The PDK used here is IHP SG13G2 with a modified .lib file: the timing, capacitance and power values were changed, while the .lef, .gds and wire RC files are unchanged. All results below are for the modified .lib, and differ from what the original PDK gives.

$ cat src/rtl/uart_regbank_n_if.sv
// ---------------------------------------------------------------------------
// uart_regbank_n_if
// Local-bus interface between the CPU-side bus master and the UART register
// bank.
//   addr       : word address (master -> slave)
//   we / re    : write / read request (master -> slave)
//   write_data : write data (master -> slave)
//   read_data  : registered read data (slave -> master)
//   read_valid : one-cycle pulse, read_data updated (slave -> master)
// ---------------------------------------------------------------------------
interface uart_regbank_n_if #(
  parameter int ADDR_W = 22,
  parameter int DATA_W = 32
);
  logic [ADDR_W-1:0] addr;
  logic              we;
  logic              re;
  logic [DATA_W-1:0] write_data;
  logic [DATA_W-1:0] read_data;
  logic              read_valid;

  modport master (
    output addr, we, re, write_data,
    input  read_data, read_valid
  );

  modport slave (
    input  addr, we, re, write_data,
    output read_data, read_valid
  );
endinterface

$ cat src/rtl/uart_regbank_n.sv
// ---------------------------------------------------------------------------
// uart_regbank_n
// CPU-facing register bank for N_CH UART channels. Channel c occupies word
// addresses 4c (CR), 4c+1 (SR), 4c+2 (TDR), 4c+3 (RDR). Global registers:
// 4*N_CH ID (VERSION, read-only), 4*N_CH+1 ERR (bit31 sticky bus error,
// [7:0] saturating unmapped-access count; any write clears), and with the
// UART_REGBANK_IRQ_EN macro defined, 4*N_CH+2 IER (per-channel rx irq enable).
//
// Ports:
//   clk, rst     : clock, synchronous active-high reset
//   bus          : uart_regbank_n_if slave modport (addr/we/re/write_data in,
//                  read_data/read_valid out, read latency 1 clock)
//   sr_i, rdr_i  : per-channel status / rx data words, channel c at
//                  [c*DATA_W +: DATA_W]
//   cr_o, tdr_o  : per-channel config / tx data registers, same packing
//   tx_write_o   : one-cycle tx push strobe per channel
//   rx_read_o    : one-cycle rx pop strobe per channel
//   sr_read_o    : one-cycle status-read strobe per channel
//   bus_err_o    : sticky unmapped-access flag
//   irq_o        : registered combined rx interrupt (UART_REGBANK_IRQ_EN only)
//
// Strobes and read capture fire only at an access start, so a re/we held on
// the same address pops or pushes at most one FIFO entry.
// ---------------------------------------------------------------------------
module uart_regbank_n #(
  parameter int                N_CH         = 6,
  parameter int                ADDR_W       = 22,
  parameter int                DATA_W       = 32,
  parameter logic [DATA_W-1:0] CR_INIT      = 32'h0000C000,
  parameter int                RX_RST_BIT   = 1,
  parameter int                TX_RST_BIT   = 2,
  parameter int                RX_AVAIL_BIT = 0,
  parameter logic [DATA_W-1:0] VERSION      = 32'h0002_0000
) (
  input  logic                   clk,
  input  logic                   rst,
  uart_regbank_n_if.slave        bus,
  input  logic [N_CH*DATA_W-1:0] sr_i,
  input  logic [N_CH*DATA_W-1:0] rdr_i,
  output logic [N_CH*DATA_W-1:0] cr_o,
  output logic [N_CH*DATA_W-1:0] tdr_o,
  output logic [N_CH-1:0]        tx_write_o,
  output logic [N_CH-1:0]        rx_read_o,
  output logic [N_CH-1:0]        sr_read_o,
`ifdef UART_REGBANK_IRQ_EN
  output logic                   irq_o,
`endif
  output logic                   bus_err_o
);

  localparam logic [ADDR_W-1:0] ID_ADDR  = ADDR_W'(4 * N_CH);
  localparam logic [ADDR_W-1:0] ERR_ADDR = ADDR_W'(4 * N_CH + 1);
`ifdef UART_REGBANK_IRQ_EN
  localparam logic [ADDR_W-1:0] IER_ADDR = ADDR_W'(4 * N_CH + 2);
`endif

  // Registers and their next-state values
  logic [DATA_W-1:0] cr_q  [N_CH];
  logic [DATA_W-1:0] cr_d  [N_CH];
  logic [DATA_W-1:0] tdr_q [N_CH];
  logic [DATA_W-1:0] tdr_d [N_CH];
  logic [DATA_W-1:0] read_data_q, read_data_d;
  logic              read_valid_q, read_valid_d;
  logic [N_CH-1:0]   tx_write_q, tx_write_d;
  logic [N_CH-1:0]   rx_read_q, rx_read_d;
  logic [N_CH-1:0]   sr_read_q, sr_read_d;
  logic              bus_err_q, bus_err_d;
  logic [7:0]        err_cnt_q, err_cnt_d;
  logic              active_q, active_d;
  logic [ADDR_W-1:0] addr_q, addr_d;
`ifdef UART_REGBANK_IRQ_EN
  logic [N_CH-1:0]   ier_q, ier_d;
  logic              irq_q, irq_d;
  logic [N_CH-1:0]   rx_avail_s;
  logic              ier_hit_s;
`endif

  // Decode / combinational helpers
  logic              access_s;
  logic              start_s;
  logic [N_CH-1:0]   cr_hit_s, sr_hit_s, tdr_hit_s, rdr_hit_s;
  logic              id_hit_s, err_hit_s, mapped_s;
  logic [DATA_W-1:0] rd_val_s;
  logic [DATA_W-1:0] err_word_s;

  // Address decode, access-start detection and read-value mux
  always_comb begin
    access_s = bus.we | bus.re;
    // A new access begins when the bus goes active or moves to another address
    start_s  = access_s & (~active_q | (bus.addr != addr_q));

    cr_hit_s  = '0;
    sr_hit_s  = '0;
    tdr_hit_s = '0;
    rdr_hit_s = '0;
    for (int c = 0; c < N_CH; c++) begin
      cr_hit_s[c]  = (bus.addr == ADDR_W'(4 * c));
      sr_hit_s[c]  = (bus.addr == ADDR_W'(4 * c + 1));
      tdr_hit_s[c] = (bus.addr == ADDR_W'(4 * c + 2));
      rdr_hit_s[c] = (bus.addr == ADDR_W'(4 * c + 3));
    end
    id_hit_s  = (bus.addr == ID_ADDR);
    err_hit_s = (bus.addr == ERR_ADDR);

    err_word_s         = '0;
    err_word_s[DATA_W-1] = bus_err_q;
    err_word_s[7:0]    = err_cnt_q;

    // Hits are one-hot, so an AND-OR mux is sufficient
    rd_val_s = ({DATA_W{id_hit_s}}  & VERSION)
             | ({DATA_W{err_hit_s}} & err_word_s);
    for (int c = 0; c < N_CH; c++) begin
      rd_val_s = rd_val_s
               | ({DATA_W{cr_hit_s[c]}}  & cr_q[c])
               | ({DATA_W{sr_hit_s[c]}}  & sr_i[c*DATA_W +: DATA_W])
               | ({DATA_W{tdr_hit_s[c]}} & tdr_q[c])
               | ({DATA_W{rdr_hit_s[c]}} & rdr_i[c*DATA_W +: DATA_W]);
    end

    mapped_s = (|cr_hit_s) | (|sr_hit_s) | (|tdr_hit_s) | (|rdr_hit_s)
             | id_hit_s | err_hit_s;

`ifdef UART_REGBANK_IRQ_EN
    ier_hit_s = (bus.addr == IER_ADDR);
    mapped_s  = mapped_s | ier_hit_s;
    rd_val_s  = rd_val_s | ({DATA_W{ier_hit_s}} & DATA_W'(ier_q));
    for (int c = 0; c < N_CH; c++) begin
      rx_avail_s[c] = sr_i[c*DATA_W + RX_AVAIL_BIT];
    end
`endif
  end

  // Next-state logic for registers, strobes and error tracking
  always_comb begin
    active_d = access_s;
    addr_d   = bus.addr;

    for (int c = 0; c < N_CH; c++) begin
      // FIFO reset bits self-clear; a CPU write in the same cycle takes priority
      cr_d[c]             = cr_q[c];
      cr_d[c][RX_RST_BIT] = 1'b0;
      cr_d[c][TX_RST_BIT] = 1'b0;
      cr_d[c]  = (bus.we & cr_hit_s[c])  ? bus.write_data : cr_d[c];
      tdr_d[c] = (bus.we & tdr_hit_s[c]) ? bus.write_data : tdr_q[c];
    end

    // Read capture uses the pre-write register values
    read_data_d  = (start_s & bus.re) ? rd_val_s : read_data_q;
    read_valid_d = start_s & bus.re;
    tx_write_d   = {N_CH{start_s & bus.we}} & tdr_hit_s;
    rx_read_d    = {N_CH{start_s & bus.re}} & rdr_hit_s;
    sr_read_d    = {N_CH{start_s & bus.re}} & sr_hit_s;

    if (bus.we && err_hit_s) begin
      bus_err_d = 1'b0;
      err_cnt_d = 8'd0;
    end else if (start_s && !mapped_s) begin
      bus_err_d = 1'b1;
      err_cnt_d = (err_cnt_q == 8'hFF) ? err_cnt_q : (err_cnt_q + 8'd1);
    end else begin
      bus_err_d = bus_err_q;
      err_cnt_d = err_cnt_q;
    end

`ifdef UART_REGBANK_IRQ_EN
    ier_d = (bus.we & ier_hit_s) ? bus.write_data[N_CH-1:0] : ier_q;
    irq_d = |(ier_q & rx_avail_s);
`endif
  end

  // State registers with synchronous reset
  always_ff @(posedge clk) begin
    if (rst) begin
      for (int c = 0; c < N_CH; c++) begin
        cr_q[c]  <= CR_INIT;
        tdr_q[c] <= '0;
      end
      read_data_q  <= '0;
      read_valid_q <= 1'b0;
      tx_write_q   <= '0;
      rx_read_q    <= '0;
      sr_read_q    <= '0;
      bus_err_q    <= 1'b0;
      err_cnt_q    <= 8'd0;
      active_q     <= 1'b0;
      addr_q       <= '0;
`ifdef UART_REGBANK_IRQ_EN
      ier_q        <= '0;
      irq_q        <= 1'b0;
`endif
    end else begin
      for (int c = 0; c < N_CH; c++) begin
        cr_q[c]  <= cr_d[c];
        tdr_q[c] <= tdr_d[c];
      end
      read_data_q  <= read_data_d;
      read_valid_q <= read_valid_d;
      tx_write_q   <= tx_write_d;
      rx_read_q    <= rx_read_d;
      sr_read_q    <= sr_read_d;
      bus_err_q    <= bus_err_d;
      err_cnt_q    <= err_cnt_d;
      active_q     <= active_d;
      addr_q       <= addr_d;
`ifdef UART_REGBANK_IRQ_EN
      ier_q        <= ier_d;
      irq_q        <= irq_d;
`endif
    end
  end

  // Output packing
  always_comb begin
    for (int c = 0; c < N_CH; c++) begin
      cr_o[c*DATA_W +: DATA_W]  = cr_q[c];
      tdr_o[c*DATA_W +: DATA_W] = tdr_q[c];
    end
  end

  assign bus.read_data  = read_data_q;
  assign bus.read_valid = read_valid_q;
  assign tx_write_o     = tx_write_q;
  assign rx_read_o      = rx_read_q;
  assign sr_read_o      = sr_read_q;
  assign bus_err_o      = bus_err_q;
`ifdef UART_REGBANK_IRQ_EN
  assign irq_o          = irq_q;
`endif

endmodule

$ cat src/flat_wrapper.sv
// flat-port wrapper written by rule: the top's interface ports become plain ports
module uart_regbank_n_flat 
#(
  parameter int                N_CH         = 6,
  parameter int                ADDR_W       = 22,
  parameter int                DATA_W       = 32,
  parameter logic [DATA_W-1:0] CR_INIT      = 32'h0000C000,
  parameter int                RX_RST_BIT   = 1,
  parameter int                TX_RST_BIT   = 2,
  parameter int                RX_AVAIL_BIT = 0,
  parameter logic [DATA_W-1:0] VERSION      = 32'h0002_0000
)
  (clk, rst, sr_i, rdr_i, cr_o, tdr_o, tx_write_o, rx_read_o, sr_read_o, bus_err_o, bus_addr, bus_we, bus_re, bus_write_data, bus_read_data, bus_read_valid);
  uart_regbank_n_if #(.ADDR_W(ADDR_W), .DATA_W(DATA_W)) bus_i ();
  input  logic clk;
  input  logic rst;
  input  logic [N_CH*DATA_W-1:0] sr_i;
  input  logic [N_CH*DATA_W-1:0] rdr_i;
  output logic [N_CH*DATA_W-1:0] cr_o;
  output logic [N_CH*DATA_W-1:0] tdr_o;
  output logic [N_CH-1:0] tx_write_o;
  output logic [N_CH-1:0] rx_read_o;
  output logic [N_CH-1:0] sr_read_o;
  output logic bus_err_o;
  input wire logic [$bits(bus_i.addr)-1:0] bus_addr;
  input wire logic [$bits(bus_i.we)-1:0] bus_we;
  input wire logic [$bits(bus_i.re)-1:0] bus_re;
  input wire logic [$bits(bus_i.write_data)-1:0] bus_write_data;
  output wire logic [$bits(bus_i.read_data)-1:0] bus_read_data;
  output wire logic [$bits(bus_i.read_valid)-1:0] bus_read_valid;
  assign bus_i.addr = bus_addr;
  assign bus_i.we = bus_we;
  assign bus_i.re = bus_re;
  assign bus_i.write_data = bus_write_data;
  assign bus_read_data = bus_i.read_data;
  assign bus_read_valid = bus_i.read_valid;
  uart_regbank_n #(.N_CH(N_CH), .ADDR_W(ADDR_W), .DATA_W(DATA_W), .CR_INIT(CR_INIT), .RX_RST_BIT(RX_RST_BIT), .TX_RST_BIT(TX_RST_BIT), .RX_AVAIL_BIT(RX_AVAIL_BIT), .VERSION(VERSION)) u_core (.clk(clk), .rst(rst), .bus(bus_i), .sr_i(sr_i), .rdr_i(rdr_i), .cr_o(cr_o), .tdr_o(tdr_o), .tx_write_o(tx_write_o), .rx_read_o(rx_read_o), .sr_read_o(sr_read_o), .bus_err_o(bus_err_o));
endmodule
$ cat config.mk
export PLATFORM = ihp-sg13g2
export DESIGN_NAME = uart_regbank_n_flat
export DESIGN_NICKNAME = d
export VERILOG_FILES = /design/src/rtl/uart_regbank_n_if.sv /design/src/rtl/uart_regbank_n.sv /design/src/flat_wrapper.sv
export SDC_FILE = /design/constraint.sdc
export NUM_CORES = 1
export LEC_CHECK = 0
export BUFFER_PORTS_ARGS = -buffer_cell sg13g2_buf_1
export CORE_MARGIN = 30
export CORE_UTILIZATION = 30
export CTS_BUF_LIST = sg13g2_buf_8
export CTS_CLUSTER_DIAMETER = 80
export DETAILED_ROUTE_END_ITERATION = 7
export LIB_FILES = /design/modified/sg13g2_stdcell_typ_1p20V_25C.lib
export SLEW_MARGIN = 30
export SYNTH_ARGS = -nofsm -noshare
export SYNTH_HDL_FRONTEND = slang
export SYNTH_SLANG_ARGS = --single-unit
$ cat constraint.sdc
create_clock -name clk -period 2.55 [get_ports clk]
set_input_delay 0.1275 -clock clk [delete_from_list [all_inputs] [get_ports clk]]
set_output_delay 0.1275 -clock clk [all_outputs]
set_load 0.005 [all_outputs]
$ cat ihp-sg13g2_excerpts/config.mk
# Some lines of ihp-sg13g2/config.mk
# The design's config.mk overrides what is set with ?=.
export DONT_USE_CELLS += \
sg13g2_lgcp_1 \
sg13g2_sighold \
sg13g2_slgcp_1 \
sg13g2_dfrbp_2
export IO_PLACER_V ?= Metal2
export IO_PLACER_H ?= Metal3
export MIN_ROUTING_LAYER    ?= Metal2
export MAX_ROUTING_LAYER    ?= Metal5
$ cat ihp-sg13g2_excerpts/tech.lef
# Some lines of ihp-sg13g2/lef/sg13g2_tech.lef
LAYER Metal1
  TYPE ROUTING ;
  DIRECTION HORIZONTAL ;
  PITCH 0.42 ;
  WIDTH 0.16 ;
END Metal1
LAYER Metal2
  TYPE ROUTING ;
  DIRECTION VERTICAL ;
  PITCH 0.48 ;
  WIDTH 0.20 ;
END Metal2
LAYER Metal3
  TYPE ROUTING ;
  DIRECTION HORIZONTAL ;
  PITCH 0.42 ;
  WIDTH 0.20 ;
END Metal3
LAYER Metal4
  TYPE ROUTING ;
  DIRECTION VERTICAL ;
  PITCH 0.48 ;
  WIDTH 0.20 ;
END Metal4
LAYER Metal5
  TYPE ROUTING ;
  DIRECTION HORIZONTAL ;
  PITCH 0.42 ;
  WIDTH 0.20 ;
END Metal5
# Some lines of ihp-sg13g2/lef/sg13g2_stdcell.lef
SITE CoreSite
  CLASS CORE ;
  SIZE 0.48 BY 3.78 ;
END CoreSite
$ cat ihp-sg13g2_excerpts/setRC.tcl
# Some lines of ihp-sg13g2/setRC.tcl
# Resistance in kohm and capacitance in pF, per um of wire. Final timing uses extracted values instead.
set_layer_rc -layer Metal2 -resistance 2.53519E-03 -capacitance 1.69121E-04
set_layer_rc -layer Metal3 -resistance 1.54329E-03 -capacitance 1.82832E-04
set_layer_rc -layer Metal4 -resistance 6.31424E-04 -capacitance 1.66454E-04
set_layer_rc -layer Metal5 -resistance 6.84051E-04 -capacitance 8.57431E-05
set_wire_rc -signal -resistance 2.07259E-03 -capacitance 1.73072E-04
set_wire_rc -clock -resistance 2.48603E-03 -capacitance 1.44812E-04
$ cat ihp-sg13g2_excerpts/modified/cells.lib
/* Modified .lib (not the original IHP SG13G2 values) */
/* An excerpt, not the whole library; the values are the modified ones that the flow read. It holds,
   for a selection of cell families, the type with the most instances after synthesis (run 1). It
   also covers part of the worst setup path after layout (run 1). Some of that path's arcs have
   their delay table, with only the index points near the path's slews and loads. Of an arc's
   conditions, only those that set its delay on the path are kept. Further tables are examples, with
   their first few index points only. Everything else is left out. */
/* /design/modified/sg13g2_stdcell_typ_1p20V_25C.lib (modified) */
library (sg13g2_stdcell_typ_1p20V_25C) {
  delay_model : table_lookup;
  capacitive_load_unit (1,pf);
  leakage_power_unit : "1pW";
  time_unit : "1ns";
  voltage_unit : "1V";
  input_threshold_pct_fall : 50;
  input_threshold_pct_rise : 50;
  nom_voltage : 1.2;
  output_threshold_pct_fall : 50;
  output_threshold_pct_rise : 50;
  slew_lower_threshold_pct_fall : 20;
  slew_lower_threshold_pct_rise : 20;
  slew_upper_threshold_pct_fall : 80;
  slew_upper_threshold_pct_rise : 80;
  power_lut_template (POWER_7x7ds1) {
    variable_1 : input_transition_time;
    variable_2 : total_output_net_capacitance;
  }
  lu_table_template (TIMING_DELAY_7x7ds1) {
    variable_1 : input_net_transition;
    variable_2 : total_output_net_capacitance;
  }
  power_lut_template (passive_POWER_7x1ds1) {
    variable_1 : input_transition_time;
  }
  cell (sg13g2_a21oi_1) {
    area : 9.072;
    cell_leakage_power : 119.056;
    pin (Y) {
      direction : "output";
      function : "!((A1*A2)+B1)";
      internal_power () {
        related_pin : "B1";
        rise_power (POWER_7x7ds1) {
          index_1 ("0.0186, 0.0966");
          index_2 ("0.001, 0.0234, 0.039");
          values ( \
            "0.00291031, 0.00349098, 0.00343741", \
            "0.00283317, 0.00316801, 0.00323034" \
          );
        }
      }
    }
    pin (A1) {
      direction : "input";
      capacitance : 0.00298378;
    }
    pin (A2) {
      direction : "input";
      capacitance : 0.003019;
    }
    pin (B1) {
      direction : "input";
      capacitance : 0.00284951;
    }
  }
  cell (sg13g2_a221oi_1) {
    area : 14.5152;
    pin (Y) {
      direction : "output";
      function : "!((A1*A2)+(B1*B2)+C1)";
      timing () {
        related_pin : "B1";
        timing_sense : negative_unate;
        timing_type : combinational;
        when : "(A1 * !A2 * B2 * !C1)";
        cell_fall (TIMING_DELAY_7x7ds1) {
          index_1 ("0.0966, 0.174, 0.3294, 0.6408");
          index_2 ("0.001, 0.0234, 0.039");
          values ( \
            "0.0764628, 0.181038, 0.245267", \
            "0.0963368, 0.218018, 0.285569", \
            "0.124018, 0.276929, 0.355133", \
            "0.162395, 0.36541, 0.463804" \
          );
        }
      }
    }
    pin (A1) {
      direction : "input";
      capacitance : 0.00293688;
    }
    pin (A2) {
      direction : "input";
      capacitance : 0.00297245;
    }
    pin (B1) {
      direction : "input";
      capacitance : 0.00289528;
    }
    pin (B2) {
      direction : "input";
      capacitance : 0.00299038;
    }
    pin (C1) {
      direction : "input";
      capacitance : 0.00282734;
    }
  }
  cell (sg13g2_and2_1) {
    area : 9.072;
    cell_leakage_power : 81.1899;
    pin (X) {
      direction : "output";
      function : "(A*B)";
    }
    pin (A) {
      direction : "input";
      capacitance : 0.00348331;
    }
    pin (B) {
      direction : "input";
      capacitance : 0.00347448;
    }
  }
  cell (sg13g2_and4_1) {
    area : 14.5152;
    pin (X) {
      direction : "output";
      function : "(A*B*C*D)";
      timing () {
        related_pin : "C";
        timing_sense : positive_unate;
        timing_type : combinational;
        cell_fall (TIMING_DELAY_7x7ds1) {
          index_1 ("0.0966, 0.174");
          index_2 ("0.001, 0.0234, 0.039");
          values ( \
            "0.084908, 0.130038, 0.156892", \
            "0.105208, 0.151529, 0.178407" \
          );
        }
      }
    }
    pin (A) {
      direction : "input";
      capacitance : 0.00324658;
    }
    pin (B) {
      direction : "input";
      capacitance : 0.00341923;
    }
    pin (C) {
      direction : "input";
      capacitance : 0.00341293;
    }
    pin (D) {
      direction : "input";
      capacitance : 0.00342384;
    }
  }
  cell (sg13g2_buf_1) {
    area : 7.2576;
    cell_leakage_power : 103.698;
    pin (X) {
      direction : "output";
      function : "A";
    }
    pin (A) {
      direction : "input";
      capacitance : 0.00210495;
    }
  }
  cell (sg13g2_buf_8) {
    area : 23.5872;
    pin (X) {
      direction : "output";
      function : "A";
      timing () {
        related_pin : "A";
        timing_sense : positive_unate;
        timing_type : combinational;
        cell_rise (TIMING_DELAY_7x7ds1) {
          index_1 ("0.3294, 0.6408, 1.263");
          index_2 ("0.001, 0.1872, 0.312");
          values ( \
            "0.207689, 0.316287, 0.374703", \
            "0.273893, 0.395392, 0.452859", \
            "0.363837, 0.509135, 0.565859" \
          );
        }
      }
    }
    pin (A) {
      direction : "input";
      capacitance : 0.00796618;
    }
  }
  cell (sg13g2_dfrbpq_1) {
    area : 48.9888;
    cell_leakage_power : 296.099;
    pin (Q) {
      direction : "output";
      function : "IQ";
      timing () {
        related_pin : "CLK";
        timing_sense : non_unate;
        timing_type : rising_edge;
        cell_rise (TIMING_DELAY_7x7ds1) {
          index_1 ("0.0186, 0.0966, 0.174");
          index_2 ("0.001, 0.0234, 0.039");
          values ( \
            "0.156312, 0.221556, 0.264872", \
            "0.193883, 0.259702, 0.303134", \
            "0.219552, 0.28525, 0.328671" \
          );
        }
      }
    }
    pin (CLK) {
      direction : "input";
      capacitance : 0.00296356;
      internal_power () {
        rise_power (passive_POWER_7x1ds1) {
          index_1 ("0.0186, 0.0966, 0.174");
          values ( \
            "0.00883744, 0.0085284, 0.00854952" \
          );
        }
      }
    }
    pin (D) {
      direction : "input";
      capacitance : 0.00151899;
    }
    pin (RESET_B) {
      direction : "input";
      capacitance : 0.00544273;
    }
    ff (IQ,IQN) {
      clear : "RESET_B'";
      clocked_on : "CLK";
      next_state : "D";
    }
  }
  cell (sg13g2_inv_1) {
    area : 5.4432;
    cell_leakage_power : 34.6518;
    pin (Y) {
      direction : "output";
      function : "!(A)";
      timing () {
        related_pin : "A";
        timing_sense : negative_unate;
        timing_type : combinational;
        cell_rise (TIMING_DELAY_7x7ds1) {
          index_1 ("0.0186, 0.0966");
          index_2 ("0.001, 0.0234");
          values ( \
            "0.0197421, 0.081501", \
            "0.0382401, 0.122284" \
          );
        }
      }
    }
    pin (A) {
      direction : "input";
      capacitance : 0.00381371;
    }
  }
  cell (sg13g2_mux2_1) {
    area : 18.144;
    cell_leakage_power : 273.436;
    pin (X) {
      direction : "output";
      function : "(!S*A0)+(S*A1)";
      timing () {
        related_pin : "A0";
        timing_sense : positive_unate;
        timing_type : combinational;
        cell_rise (TIMING_DELAY_7x7ds1) {
          index_1 ("0.0186, 0.0966");
          index_2 ("0.001, 0.0234");
          values ( \
            "0.074652, 0.141382", \
            "0.108209, 0.175254" \
          );
        }
      }
    }
    pin (A0) {
      direction : "input";
      capacitance : 0.00291958;
    }
    pin (A1) {
      direction : "input";
      capacitance : 0.00302884;
    }
    pin (S) {
      direction : "input";
      capacitance : 0.00530283;
    }
  }
  cell (sg13g2_nand2_1) {
    area : 7.2576;
    cell_leakage_power : 73.9335;
    pin (Y) {
      direction : "output";
      function : "!(A*B)";
      internal_power () {
        related_pin : "B";
        rise_power (POWER_7x7ds1) {
          index_1 ("0.0186, 0.0966, 0.174");
          index_2 ("0.001, 0.0234, 0.039");
          values ( \
            "0.00226342, 0.00243461, 0.00240597", \
            "0.00208641, 0.00227666, 0.00228269", \
            "0.0022214, 0.0022051, 0.00224816" \
          );
        }
      }
    }
    pin (A) {
      direction : "input";
      capacitance : 0.00383829;
    }
    pin (B) {
      direction : "input";
      capacitance : 0.0039609;
    }
  }
  cell (sg13g2_nand3_1) {
    area : 9.072;
    pin (Y) {
      direction : "output";
      function : "!(A*B*C)";
      timing () {
        related_pin : "C";
        timing_sense : negative_unate;
        timing_type : combinational;
        cell_fall (TIMING_DELAY_7x7ds1) {
          index_1 ("0.0186, 0.0966, 0.174");
          index_2 ("0.001, 0.0234");
          values ( \
            "0.0520075, 0.175187", \
            "0.0754325, 0.203624", \
            "0.090899, 0.227667" \
          );
        }
      }
    }
    pin (A) {
      direction : "input";
      capacitance : 0.00383009;
    }
    pin (B) {
      direction : "input";
      capacitance : 0.00400262;
    }
    pin (C) {
      direction : "input";
      capacitance : 0.0039623;
    }
  }
  cell (sg13g2_nor2_1) {
    area : 7.2576;
    cell_leakage_power : 62.1926;
    pin (Y) {
      direction : "output";
      function : "!(A+B)";
      timing () {
        related_pin : "B";
        timing_sense : negative_unate;
        timing_type : combinational;
        cell_rise (TIMING_DELAY_7x7ds1) {
          index_1 ("0.0966, 0.174, 0.3294");
          index_2 ("0.001, 0.0234");
          values ( \
            "0.0717315, 0.249921", \
            "0.0869293, 0.290832", \
            "0.10767, 0.362685" \
          );
        }
      }
    }
    pin (A) {
      direction : "input";
      capacitance : 0.00425695;
    }
    pin (B) {
      direction : "input";
      capacitance : 0.00408668;
    }
  }
  cell (sg13g2_o21ai_1) {
    area : 9.072;
    cell_leakage_power : 73.4512;
    pin (Y) {
      direction : "output";
      function : "!((A1+A2)*B1)";
      timing () {
        related_pin : "A1";
        timing_sense : negative_unate;
        timing_type : combinational;
        cell_rise (TIMING_DELAY_7x7ds1) {
          index_1 ("0.0186, 0.0966");
          index_2 ("0.001, 0.0234");
          values ( \
            "0.0608258, 0.203501", \
            "0.086767, 0.232989" \
          );
        }
      }
    }
    pin (A1) {
      direction : "input";
      capacitance : 0.00411329;
    }
    pin (A2) {
      direction : "input";
      capacitance : 0.00407553;
    }
    pin (B1) {
      direction : "input";
      capacitance : 0.00391575;
    }
  }
  cell (sg13g2_or2_1) {
    area : 9.072;
    cell_leakage_power : 71.2349;
    pin (X) {
      direction : "output";
      function : "(A+B)";
      timing () {
        related_pin : "A";
        timing_sense : positive_unate;
        timing_type : combinational;
        cell_rise (TIMING_DELAY_7x7ds1) {
          index_1 ("0.0186, 0.0966, 0.174");
          index_2 ("0.001, 0.0234");
          values ( \
            "0.0417114, 0.0905323", \
            "0.0692125, 0.118421", \
            "0.0869478, 0.136799" \
          );
        }
      }
    }
    pin (A) {
      direction : "input";
      capacitance : 0.00281437;
    }
    pin (B) {
      direction : "input";
      capacitance : 0.00261872;
    }
  }
  cell (sg13g2_tiehi) {
    area : 7.2576;
    cell_leakage_power : 69.0987;
    pin (L_HI) {
      direction : "output";
      function : "1";
    }
  }
  cell (sg13g2_xnor2_1) {
    area : 14.5152;
    cell_leakage_power : 220.087;
    pin (Y) {
      direction : "output";
      function : "!(A^B)";
      timing () {
        related_pin : "A";
        timing_sense : non_unate;
        timing_type : combinational;
        cell_rise (TIMING_DELAY_7x7ds1) {
          index_1 ("0.0186, 0.0966");
          index_2 ("0.001, 0.0234, 0.039");
          values ( \
            "0.0614676, 0.210649, 0.312272", \
            "0.0925897, 0.246999, 0.349033" \
          );
        }
      }
    }
    pin (A) {
      direction : "input";
      capacitance : 0.00618397;
    }
    pin (B) {
      direction : "input";
      capacitance : 0.00559714;
    }
  }
}
The following results are with the modified .lib, not the original.
==> Use of the excerpt's cells after synthesis (run 1) <==
{ "synth_cells_by_type": {"columns": ["cell", "n", "area_um2"], "rows": [
  ["nand2_1", 852, 6183.5],
  ["dfrbpq_1", 467, 22877.8],
  ["a21oi_1", 395, 3583.4],
  ["buf_1", 234, 1698.3],
  ["nand3_1", 92, 834.6],
  ["mux2_1", 89, 1614.8],
  ["nor2_1", 79, 573.4],
  ["and2_1", 65, 589.7],
  ["and4_1", 41, 595.1],
  ["inv_1", 29, 157.9],
  ["a221oi_1", 26, 377.4],
  ["o21ai_1", 25, 226.8],
  ["buf_8", 21, 495.3],
  ["xnor2_1", 20, 290.3],
  ["or2_1", 16, 145.2],
  ["tiehi", 1, 7.3],
  ["other types (18)", 680, 7590.1],
  ["total", 3132, 47840.7]
]} }

==> Cell delays on the worst setup path of the routed design (run 1) <==
With extracted wires. A load is pins plus wire; the timer also models wire resistance, so a delay can differ from the table's value at that load.
{ "layout_path_start": {"path_kind": "in2reg", "input_arrival_ns": 0.1275} }
{ "layout_path_arcs": {"columns": ["cell", "pins", "edges", "input_wire_delay_ns", "input_slew_ns", "fanout", "output_load_pF", "cell_delay_ns"], "rows": [
  ["buf_1", "A->X", "rise->rise", 0.0001, 0.0002, 6, 0.0778, 0.3481],
  ["buf_8", "A->X", "rise->rise", 0.0038, 0.4318, 8, 0.0504, 0.2594],
  ["nor2b_1", "B_N->Y", "rise->rise", 0.0001, 0.0715, 4, 0.0372, 0.3757],
  ["buf_2", "A->X", "rise->rise", 0.0008, 0.4308, 6, 0.0594, 0.3579],
  ["buf_1", "A->X", "rise->rise", 0.0022, 0.1767, 3, 0.0288, 0.2515],
  ["nand3_1", "C->Y", "rise->fall", 0.0006, 0.1674, 4, 0.0232, 0.2246],
  ["nor2_1", "B->Y", "fall->rise", 0.0001, 0.2277, 2, 0.0139, 0.2220],
  ["a221oi_1", "B1->Y", "rise->fall", 0.0001, 0.1974, 1, 0.0074, 0.1366],
  ["and4_1", "C->X", "fall->fall", 0.0001, 0.1145, 1, 0.0034, 0.0944],
  ["dlygate4sd3_1", "A->X", "fall->fall", 0.0000, 0.0198, 1, 0.0040, 0.4994],
  ["a22oi_1", "B1->Y", "fall->rise", 0.0000, 0.0534, 1, 0.0021, 0.0766]
]} }
{ "layout_path_end": {"t_arrival_ns": 2.9816, "t_required_ns": 2.9676, "setup_slack_ns": -0.0141} }

The following results are with the modified .lib, not the original.
==> metrics.md, run 1 <==
| Metric | Value |
|---|---|
| Status | `finished, violations left` |
| Failing checks | `fanout limit, setup timing` |
| Flop-to-flop setup slack | `0.14 ns` |
| Hold wc startpoint | `sr_i[144]` |
| Mapped Area | `47900 µm²` |
| Sw Ratio | `0.215` |
| Placed cell count | `4716` |
| Critical Path AT | `2.98 ns` |
| Largest net degree at the start of global routing | `17` |
| Initial antenna violation count | `10` |
| Total leakage power | `6910 nW` |
| Core area | `158000 µm²` |
| Hold Vio Cnt, Final | `0` |
| Congestion Overflow GR | `0` |
| Worst-Margin Slew | `0.837 ns` |
| Clk_skew | `0.0221 ns` |
| Hold Crit Class | `primary input to flop` |
| Post-route DRC | `0` |
| Seq/Total Area, Yosys | `0.478` |
| Synth area leaders | `dfrbpq_1 48%, nand2_1 13%, a21oi_1 7.5%` |
| Reg2reg path depth | `11` |
| Crit. End Element | `flop` |
| RSZ-0062 raised after global routing | `no` |
| GRT Overall Usage | `0.160` |
| Synth Instances | `between 3000 and 4000` |
| Number of nets in the finished design | `5425` |
| Distinct cells, synth | `34` |
| WL final | `269000 µm` |
| Switch Pwr | `2.98 mW` |
| Die Y | `459 µm` |
| Iter 0 DRT Violations | `around 4000` |
| Post-synth top flop | `dfrbpq_1` |
| Fin crit share | `1.01` |
| Crit path kind | `primary input to flop` |
| DP Area | `61300 µm²` |
| Clock Power Share | `0.338` |
| Critical Path RT | `2.97 ns` |
| Worst slew margin | `0.666` |
| Row Count | `105` |
| Skew-Pair Late Insertion Delay | `0.55 ns` |
| First-pass GRT wire length | `344000 µm` |
| Final design instance area without fill | `around 66000 µm²` |
| Via density | `6.68` |
| Max-Cap Viols | `0` |
| Share of layout cells above drive strength 1 | `0.0775` |
| Cell Pwr Density | `209 nW/µm²` |
| # fillers | `10014` |
| VDD IR max | `around 9600 µV` |
| Utilization after layout | `0.420` |
| Chip width | `459 µm` |
| Die area | `211000 µm²` |
| Highest Clock Rate | `roughly 0.39 GHz` |
| Clk root buf | `buf_8` |
| Clk sinks | `467` |
| Simple logic cell fraction of the synthesized area | `0.248` |
| Crit Path Max Fanout | `8` |
| Clk buf depth | `3` |
| Count leader, synth | `nand2_1` |
| Effective utilization at floorplan | `0.302` |
| Max Slew Vio Count | `0` |
| Cell Count, Final, Fillers Out | `4996` |
| Area delta synth->final | `38.9%` |
| Startpoint types | `primary input` |
| Comb power frac | `0.092` |
| Number of H-tree levels | `4` |
| WL/cell | `53.9 µm` |
| Worst R2R End | `u_core.bus.read_data[23]` |
| I/O pin cnt | `between 800 and 900` |
| Syn avg cell area | `15.3 µm²` |
| Drt first pass iters | `5` |
| Cell count of the worst hold path | `5` |
| Number of global-route vias before repair | `31647` |
| Minimum clock period | `2.56 ns` |
| Internal | `around 11 mW` |
| Main combinational cell family by area after synthesis | `simple AND/OR/NAND/NOR gates` |
| Hold endpoint | `u_core.bus.read_data[16]` |
| Reg power frac | `0.571` |
| Final worst slack | `-0.0141 ns` |
| Setup-failing EPs final | `2` |
| Area fraction of the dominant cell type after synthesis | `0.478` |
| Detailed Place HPWL | `230000 µm` |
| Remaining antenna violation count after routing | `0` |
| Placer Congestion | `0.640` |
| Max-fanout violation count | `1` |
| Num CTS Buffers | `80` |
| Post-synthesis register bit count | `467` |
| Synth top cells by count | `852 x nand2_1, 467 x dfrbpq_1, 395 x a21oi_1` |
| Port buffer count | `877` |
| Synth warnings | `2` |
| Compound-gate portion of the synthesized area | `0.152` |
| Synth area leader | `dfrbpq_1` |
| Post-synthesis xor/xnor area fraction | `0.00698` |
| Tap cells | `0` |
| Mux contribution to synthesized area | `0.0385` |
| FF-to-FF Start | `u_core.addr_q[18]` |
| Clk pin slew, worst setup/hold paths | `0.05 ns` |
| TritonCTS clock tree | `done` |
| Total number of vias | `33356` |
## power groups by stage
stage	logic, mW	clock network [mW]	registers (mW)
2_1_floorplan	0.505	0	8.04
3_3_place_gp	1.04	0	8.05
3_5_place_dp	1.05	0	8.05
4_1_cts	1.22	4.61	7.93
5_1_grt	1.33	4.90	7.93
6_report	1.28	4.69	7.93
## cells by family after synthesis
logic type      Yosys count
compound gates          729
xor+xnor                 23
buf+inv                 407
flops                   467
mux                      95
other cells               1
simple gates           1410
## how the worst max path moves through the flow
| stage | end | startpoint | cells past startpoint | slack (ns) |
|---|---|---|---|---|
| after floorplan | u_core.cr_q[0][46] | bus_addr[7] | 12 | 0.49 |
| after global placement | u_core.cr_q[0][165] | bus_addr[6] | 11 | -0.36 |
| after detailed placement | u_core.cr_q[0][165] | bus_addr[7] | 11 | -0.41 |
| after CTS | u_core.bus.read_data[24] | bus_addr[13] | 12 | 0.02 |
| after global routing | u_core.bus.read_data[30] | bus_addr[4] | 12 | 0.0008 |
| final | u_core.bus.read_data[4] | bus_addr[0] | 11 | -0.01 |
## worst max-delay path, stage by stage
cell	delay [ns]
buf_1	0.35
buf_8	0.26
nor2b_1	0.38
buf_2	0.36
buf_1	0.25
nand3_1	0.22
nor2_1	0.22
a221oi_1	0.14
and4_1	0.09
dlygate4sd3_1	0.50
a22oi_1	0.08
## registers in the layout, summed over array words and instances (netlist names)
signal and count:
u_core.tx_write_o 6, u_core.cr_q 192, u_core.bus.read_data 32, u_core.addr_q 22, u_core.tdr_q 192, u_core.rx_read_o 6
u_core.bus.read_valid 1, u_core.active_q 1, u_core.err_cnt_q 8, u_core.bus_err_o 1, u_core.sr_read_o 6
## metal layers
| metal | vias up | track usage | wire length (µm) |
|---|---|---|---|
| Metal1 | 14474 | - | - |
| Metal2 | 16064 | 0.334 | 108000 |
| Metal3 | 2573 | 0.282 | 130000 |
| Metal4 | 245 | 0.0234 | 26800 |
| Metal5 | - | 0.00500 | 4090 |
## area by class of cell
cell class	count	area [µm²]	area share
Antenna cell	1	5.44	0.0000819
Timing Repair Buffer	1681	16600	0.249
Tie cell	467	3390	0.0510
Inverter	29	158	0.00237
Clock buffer	85	2000	0.0302
Sequential cell	467	22900	0.344
Multi-Input combinational cell	2257	21400	0.322
Clock inverter	9	70.8	0.00106
## placed cells by master, fill, tap and decap left out, drive strengths merged
| cell type | Yosys | final |
|---|---|---|
| dfrbpq | 467 | 467 |
| nand4 | 30 | 30 |
| mux2 | 89 | 89 |
| a22oi | 277 | 277 |
| a221oi | 26 | 26 |
| inv | 29 | 38 |
| and4 | 41 | 41 |
| and3 | 12 | 12 |
| a21o | 6 | 6 |
| and2 | 65 | 65 |
| o21ai | 25 | 25 |
| nor4 | 69 | 69 |
| or2 | 16 | 16 |
| nand2 | 852 | 852 |
| nor3 | 57 | 57 |
| or4 | 5 | 5 |
| nor2b | 30 | 30 |
| nand3b | 4 | 4 |
| antennanp | 0 | 1 |
| xor2 | 3 | 3 |
| mux4 | 6 | 6 |
| dlygate4sd3 | 0 | 183 |
| nand2b | 55 | 55 |
| nor2 | 80 | 80 |
| a21oi | 395 | 395 |
| tiehi | 1 | 467 |
| buf | 378 | 1583 |
| nand3 | 92 | 92 |
| xnor2 | 20 | 20 |
| or3 | 2 | 2 |
## timing repair
item / in CTS / in global routing
resized for setup: 0 / 12
hold buffers: 182 / 1
setup buffers: 0 / 2
endpoints found under the setup margin: 0 / 21
hold endpoints to repair: 191 / 1
## through the flow
step	hold WS, ns	worst slack (ns)	total power, mW	setup TNS, ns
6_report	0.0615	-0.0141	13.9	-0.0249
5_1_grt	0.0114	0.000797	14.2	0
4_1_cts	0.000906	0.0242	13.8	0
3_5_place_dp	0.292	-0.405	9.09	-24.98
3_3_place_gp	0.286	-0.365	9.09	-19.07
2_1_floorplan	0.283	0.489	8.54	0
No activity file was read; power rests on OpenSTA's default activity.
==> inputs of run 2 (changes only) <==
--- a/config.mk
+++ b/config.mk
@@ -12,6 +12,7 @@
 export CTS_CLUSTER_DIAMETER = 80
 export DETAILED_ROUTE_END_ITERATION = 7
 export LIB_FILES = /design/modified/sg13g2_stdcell_typ_1p20V_25C.lib
+export PLACE_DENSITY = 0.59
 export SLEW_MARGIN = 30
 export SYNTH_ARGS = -nofsm -noshare
 export SYNTH_HDL_FRONTEND = slang
The following results are with the modified .lib, not the original.
==> run 2 against run 1 <==
Effect of this change: the flow still finishes with violations (fanout limit, setup timing); die area stayed put; cell count is 0.38% lower; core utilization hardly changed; clock skew is 0.0043 ns lower; worst hold slack worse by 0.0044 ns; global-route usage is 0.064 points lower; critical path type unchanged.
==> metrics.md, run 2 (synthesized netlist as in run 1, its figures left out) <==
| Metric | Value |
|---|---|
| Status | `finished, violations left` |
| Failing checks | `fanout limit, setup timing` |
| Tap cells | `0` |
| VDD IR max | `21200 µV` |
| Hold wc startpoint | `rdr_i[48]` |
| Port buffer count | `877` |
| Clk root buf | `buf_8` |
| Critical path depth in cells | `14` |
| Worst R2R End | `u_core.bus.read_data[15]` |
| RSZ-0062 raised after global routing | `no` |
| Via density | `6.70` |
| Crit path kind | `primary input to flop` |
| Critical path's slowest cell | `dlygate4sd3_1` |
| Crit. End Element | `flop` |
| Setup-failing EPs final | `14` |
| Hold Crit Class | `primary input to flop` |
| Die area | `211000 µm²` |
| Internal | `10.9 mW` |
| Clock Power Share | `0.338` |
| Number of global-route vias before repair | `31188` |
| Critical-path cell list | `buf_1, dlygate4sd3_1, inv_1, nand3_1, buf_8, buf_8, nor4_1, buf_2, buf_2, and2_1, a221oi_1, and4_1, dlygate4sd3_1, a22oi_1` |
| Sw Ratio | `0.218` |
| Max-fanout violation count | `1` |
| Flop-to-flop setup slack | `0.10 ns` |
| Share of layout cells above drive strength 1 | `0.0802` |
| Fin crit share | `1.04` |
| Final worst slack | `-0.102 ns` |
| Effective utilization at floorplan | `0.302` |
| I/O pin cnt | `between 800 and 900` |
| Cell Pwr Density | `209 nW/µm²` |
| Final design instance area without fill | `~66000 µm²` |
| Worst-Margin Slew | `between 0.6 and 0.7 ns` |
| WL final | `270000 µm` |
| Worst path bufs/invs | `8` |
| Area occupied by registers | `22900 µm²` |
| Hold Vio Cnt, Final | `0` |
| Clk sinks | `about 470` |
| Power Total | `13.9 mW` |
| Initial antenna violation count | `12` |
| Biggest cell delay along the critical path | `0.53 ns` |
| Clk buf depth | `3` |
| Crit path to | `u_core.bus.read_data[9]` |
| Reg power frac | `0.570` |
| Highest Clock Rate | `0.377 GHz` |
| Core area | `158000 µm²` |
| Max-Cap Viols | `0` |
| First-pass GRT wire length | `between 300000 and 400000 µm` |
| Crit Path Max Fanout | `8` |
| Critical Path RT | `2.97 ns` |
| Dpl ws | `-0.332 ns` |
| Critical Path AT | `3.07 ns` |
| Number of nets in the finished design | `5400` |
| Placed cell count | `approximately 4700` |
| Switch Pwr | `3.03 mW` |
| Largest net degree at the start of global routing | `17` |
| Row Count | `105` |
| FF-to-FF Start | `u_core.addr_q[11]` |
| Post-route DRC | `0` |
| Detailed Place HPWL | `228000 µm` |
| Minimum clock period | `~2.7 ns` |
| Drt first pass iters | `5` |
| Congestion Overflow GR | `0` |
| GRT Overall Usage | `0.159` |
| Most common cell after layout, fill and taps aside | `buf_1` |
| # fillers | `10114` |
| Utilization after layout | `0.420` |
| Area delta synth->final | `38.8%` |
| Cell Count, Final, Fillers Out | `between 4000 and 5000` |
| Clk_skew | `0.0178 ns` |
| Num CTS Buffers | `80` |
| Die Y | `roughly 460 µm` |
| DP Area | `61100 µm²` |
| WL/cell | `54.2 µm` |
| Clk pin slew, worst setup/hold paths | `0.05 ns` |
| Max Slew Vio Count | `0` |
| Reg2reg path depth | `11` |
| Comb power frac | `0.092` |
| Worst Setup SP | `bus_addr[16]` |
| Total leakage power | `6890 nW` |
| Total number of vias | `33340` |
| TritonCTS clock tree | `done` |
| Skew-Pair Late Insertion Delay | `0.54 ns` |
| Remaining antenna violation count after routing | `0` |
| Startpoint types | `primary input` |
| Placer Congestion | `approximately 0.64` |
| Most frequent cells in the layout | `1200 x buf_1, 850 x nand2_1, 467 x dfrbpq_1, 467 x tiehi, 395 x a21oi_1` |
| Number of H-tree levels | `4` |
| Worst slew margin | `0.730` |
| Iter 0 DRT Violations | `3691` |
| Delay-heaviest family, CP | `buffers and inverters` |
| Multi-input logic area | `approximately 21000 µm²` |
| Chip width | `459 µm` |
-- run 2: layout make-up --
cell class                      instances  share of cell area
Antenna cell                            4            0.000328
Timing Repair Buffer                 1656               0.248
Clock inverter                         13             0.00142
Clock buffer                           84              0.0298
Inverter                               29             0.00238
Multi-Input combinational cell       2257               0.322
Tie cell                              467              0.0510
Sequential cell                       467               0.344
-- run 2: worst reg2reg max path, stage by stage, from the launching register on --
cell and delay [ns]:
dfrbpq_1 0.19, xnor2_1 0.12, nand4_1 0.19, nor4_1 0.23, buf_2 0.24, a21oi_1 0.11, buf_8 0.19, buf_1 0.26
nand4_1 0.07, dlygate4sd3_1 0.53, nor2_1 0.11, a22oi_1 0.10
-- run 2: through the flow --
stage	hold slack [ns]	TNS, ns
after CTS	0.000343	0
final	0.0572	-0.515
after detailed placement	0.291	-2.53
after global routing	0.000574	0
after floorplan	0.283	0
after global placement	0.284	-1.25
-- run 2: worst min path at each step --
stage,to,slack [ns],cells after the start
floorplan,bus_read_valid,0.28,0
global placement,u_core.bus.read_data[19],0.28,2
detailed placement,u_core.bus.read_data[9],0.29,2
CTS,u_core.bus.read_data[25],0.0003,4
global route,u_core.bus.read_data[3],0.0006,5
finish,u_core.bus.read_data[16],0.06,5
-- run 2: repair_timing --
action,4_1_cts,5_1_grt
hold endpoints to repair,200,2
hold buffers,183,3
endpoints found under the setup margin,0,20
setup buffers,0,5
resized for setup,0,29
-- run 2: power by group through the flow --
| stage | Clock, mW | Combinational [mW] | Sequential [mW] |
|---|---|---|---|
| floorplan | 0 | 0.505 | 8.04 |
| CTS | 4.63 | 1.22 | 7.93 |
| global route | 4.90 | 1.34 | 7.93 |
| detailed placement | 0 | 1.05 | 8.05 |
| global placement | 0 | 1.05 | 8.05 |
| finish | 4.70 | 1.29 | 7.93 |
-- run 2: per-layer routing --
metal | wire length [µm] | track usage
Metal2 | 110000 | 0.338
Metal3 | 132000 | 0.286
Metal4 | 23500 | 0.0133
Metal5 | 3580 | 0.00476
==> inputs of run 3 (changes only) <==
--- a/config.mk
+++ b/config.mk
@@ -6,6 +6,7 @@
 export NUM_CORES = 1
 export LEC_CHECK = 0
 export BUFFER_PORTS_ARGS = -buffer_cell sg13g2_buf_1
+export CORE_ASPECT_RATIO = 2
 export CORE_MARGIN = 30
 export CORE_UTILIZATION = 30
 export CTS_BUF_LIST = sg13g2_buf_8
@@ -17,3 +18,4 @@
 export SYNTH_ARGS = -nofsm -noshare
 export SYNTH_HDL_FRONTEND = slang
 export SYNTH_SLANG_ARGS = --single-unit
+export TNS_END_PERCENT = 30
The following results are with the modified .lib, not the original.
==> run 3 against run 2 <==
Effect of this change: the run still ends with fanout limit, setup timing unresolved; global-route usage increased by 0.059 points; non-clock buffer count decreased by 36; critical path type unchanged; final area decreased by 1.3%; sequential cell count unchanged.
==> metrics.md, run 3 (synthesized netlist as in run 1, its figures left out) <==
| Metric | Value |
|---|---|
| Status | `finished, violations left` |
| Failing checks | `fanout limit, setup timing` |
| Delay-heaviest family, CP | `simple AND/OR/NAND/NOR gates` |
| WL final | `270000 µm` |
| Placer Congestion | `~0.66` |
| Number of global-route vias before repair | `around 31000` |
| Cell Pwr Density | `211 nW/µm²` |
| TritonCTS clock tree | `done` |
| Clk sinks | `467` |
| Most frequent cells in the layout | `1193 x buf_1, 850 x nand2_1, 467 x dfrbpq_1, 467 x tiehi, 395 x a21oi_1` |
| Fin crit share | `1.03` |
| Dpl ws | `-0.310 ns` |
| Metal3 GRT Util | `0.267` |
| Placed cell count | `4687` |
| Initial antenna violation count | `2` |
| Worst path bufs/invs | `5` |
| Minimum clock period | `2.62 ns` |
| Drt first pass iters | `5` |
| Die Y | `625 µm` |
| Total number of vias | `32996` |
| Iter 0 DRT Violations | `3643` |
| Crit. End Element | `flop` |
| Via density | `6.69` |
| Total leakage power | `6970 nW` |
| Reg power frac | `0.572` |
| Chip width | `roughly 340 µm` |
| Clk root buf | `buf_8` |
| Area delta synth->final | `37.1%` |
| Clk pin slew, worst setup/hold paths | `0.05 ns` |
| # fillers | `10170` |
| Hold Vio Cnt, Final | `0` |
| Critical-path cell list | `buf_1, nor4_2, nand3_1, buf_8, nor4_1, buf_8, buf_8, a22oi_1, nand2_1, dlygate4sd3_1, nor3_1, a22oi_1` |
| Post-route DRC | `0` |
| TNS Setup | `-0.206 ns` |
| Most common cell after layout, fill and taps aside | `buf_1` |
| Hold wc startpoint | `rdr_i[96]` |
| FF-to-FF Start | `u_core.addr_q[19]` |
| RSZ-0062 raised after global routing | `no` |
| Number of nets in the finished design | `about 5400` |
| Max-fanout violation count | `1` |
| DP Area | `between 60000 and 70000 µm²` |
| Flop-to-flop setup slack | `~0.06 ns` |
| Setup-failing EPs final | `6` |
| Detailed Place HPWL | `231000 µm` |
| Num CTS Buffers | `78` |
| Utilization after layout | `0.413` |
| Switch Pwr | `3.04 mW` |
| Final design instance area without fill | `65600 µm²` |
| Share of layout cells above drive strength 1 | `0.0803` |
| Clk_skew | `0.0543 ns` |
| Internal | `10.8 mW` |
| Remaining antenna violation count after routing | `0` |
| Most used routing layer | `Metal2` |
| Cell count of the worst hold path | `5` |
| Effective utilization at floorplan | `0.302` |
| Inserted Diodes | `0` |
| Hold Crit Class | `primary input to flop` |
| Startpoint types | `primary input` |
| Highest Clock Rate | `approximately 0.38 GHz` |
| Clock Power Share | `0.339` |
| Max-Cap Viols | `0` |
| Max Slew Vio Count | `0` |
| Worst-Margin Slew | `0.882 ns` |
| Largest net degree at the start of global routing | `17` |
| VDD IR max | `8790 µV` |
| Critical Path AT | `3.03 ns` |
| Crit path kind | `primary input to flop` |
| Worst R2R End | `u_core.bus.read_data[5]` |
| Core area | `around 160000 µm²` |
| WL/cell | `54.8 µm` |
| Congestion Overflow GR | `0` |
| Critical Path RT | `2.96 ns` |
| Worst path most repeated cell | `buf_8` |
| Sw Ratio | `0.219` |
| Tap cells | `0` |
| First-pass GRT wire length | `approximately 340000 µm` |
| Hold endpoint | `u_core.bus.read_data[0]` |
| Final worst slack | `-0.0677 ns` |
| Metal2 Use GR | `0.350` |
| Cell Count, Final, Fillers Out | `4930` |
| Die area | `214000 µm²` |
| Biggest cell delay along the critical path | `0.68 ns` |
| Metal4 Use GR | `0.0295` |
| Skew-Pair Late Insertion Delay | `0.57 ns` |
| Number of H-tree levels | `4` |
| I/O pin cnt | `878` |
| Critical path's slowest cell | `nor4_1` |
| Clk buf depth | `3` |
| Row Count | `149` |
| Reg2reg path depth | `11` |
| Port buffer count | `877` |
| Comb power frac | `0.089` |
| Worst slew margin | `0.648` |
| GRT Overall Usage | `0.160` |
| Crit Path Max Fanout | `8` |
==> run 3: cell types whose count changed in the layout (fill, tap and decap cells not counted), moves of 3 or more <==
cell	previous run	this run
antennanp	4	0
inv_1	35	31
buf_16	1	6
nor3_1	50	47
nor3_2	7	10
dlygate4sd3_1	186	153
nor4_2	28	20
buf_8	238	216
buf_2	110	135
buf_4	5	1
buf_1	1200	1193
nor4_1	41	49
==> run 3: area by class of cell <==
class,count,area (µm²),area share
clock buffer,84,1980,0.0302
clock inverter,6,43.5,0.000664
inverter,29,158,0.00241
multi-input combinational,2257,21400,0.326
sequential,467,22900,0.349
tie,467,3390,0.0517
timing repair buffer,1620,15800,0.241
==> run 3: worst max-delay path by stage <==
stage | startpoint | to | slack, ns | cells past startpoint
3_5_place_dp | bus_addr[11] | u_core.bus.read_data[5] | -0.31 | 11
3_3_place_gp | bus_addr[13] | u_core.bus.read_data[5] | -0.25 | 11
5_1_grt | bus_addr[5] | u_core.bus.read_data[5] | 0.004 | 14
2_1_floorplan | bus_addr[7] | u_core.cr_q[0][46] | 0.49 | 12
6_report | bus_addr[20] | u_core.bus.read_data[1] | -0.07 | 12
4_1_cts | bus_addr[20] | u_core.bus.read_data[10] | 0.03 | 11
==> run 3: timing repair <==
item	4_1_cts	5_1_grt
hold endpoints to repair	143	8
hold buffers	144	9
setup buffers	0	0
resized for setup	0	16
setup endpoints to repair	0	17
==> run 3: worst min-delay path: cells and delay by family <==
kind | cells | cell delay (ns)
compound gates | 2 | 0.18
simple gates | 2 | 0.18
buf+inv | 1 | 0.08
==> run 3: power by group through the flow <==
| stage | sequential, mW | clock [mW] | combinational, mW |
|---|---|---|---|
| after floorplan | 8.04 | 0 | 0.505 |
| after global placement | 8.05 | 0 | 1.05 |
| after detailed placement | 8.05 | 0 | 1.05 |
| after CTS | 7.93 | 4.59 | 1.17 |
| after global routing | 7.93 | 4.87 | 1.29 |
| final | 7.93 | 4.70 | 1.24 |
==> run 3: layer usage <==
layer / wire (µm) / vias to the layer above
Metal5: 2030 / -
Metal4: 27300 / 124
Metal3: 127000 / 2310
Metal2: 114000 / 16217
Metal1: - / 14345
==> run 3: stage by stage <==
| step | power [mW] | hold WS (ns) |
|---|---|---|
| finish | 13.9 | 0.0762 |
| global route | 14.1 | 0.00000666 |
| CTS | 13.7 | 0.00127 |
| detailed placement | 9.10 | 0.289 |
| global placement | 9.10 | 0.288 |
| floorplan | 8.54 | 0.283 |
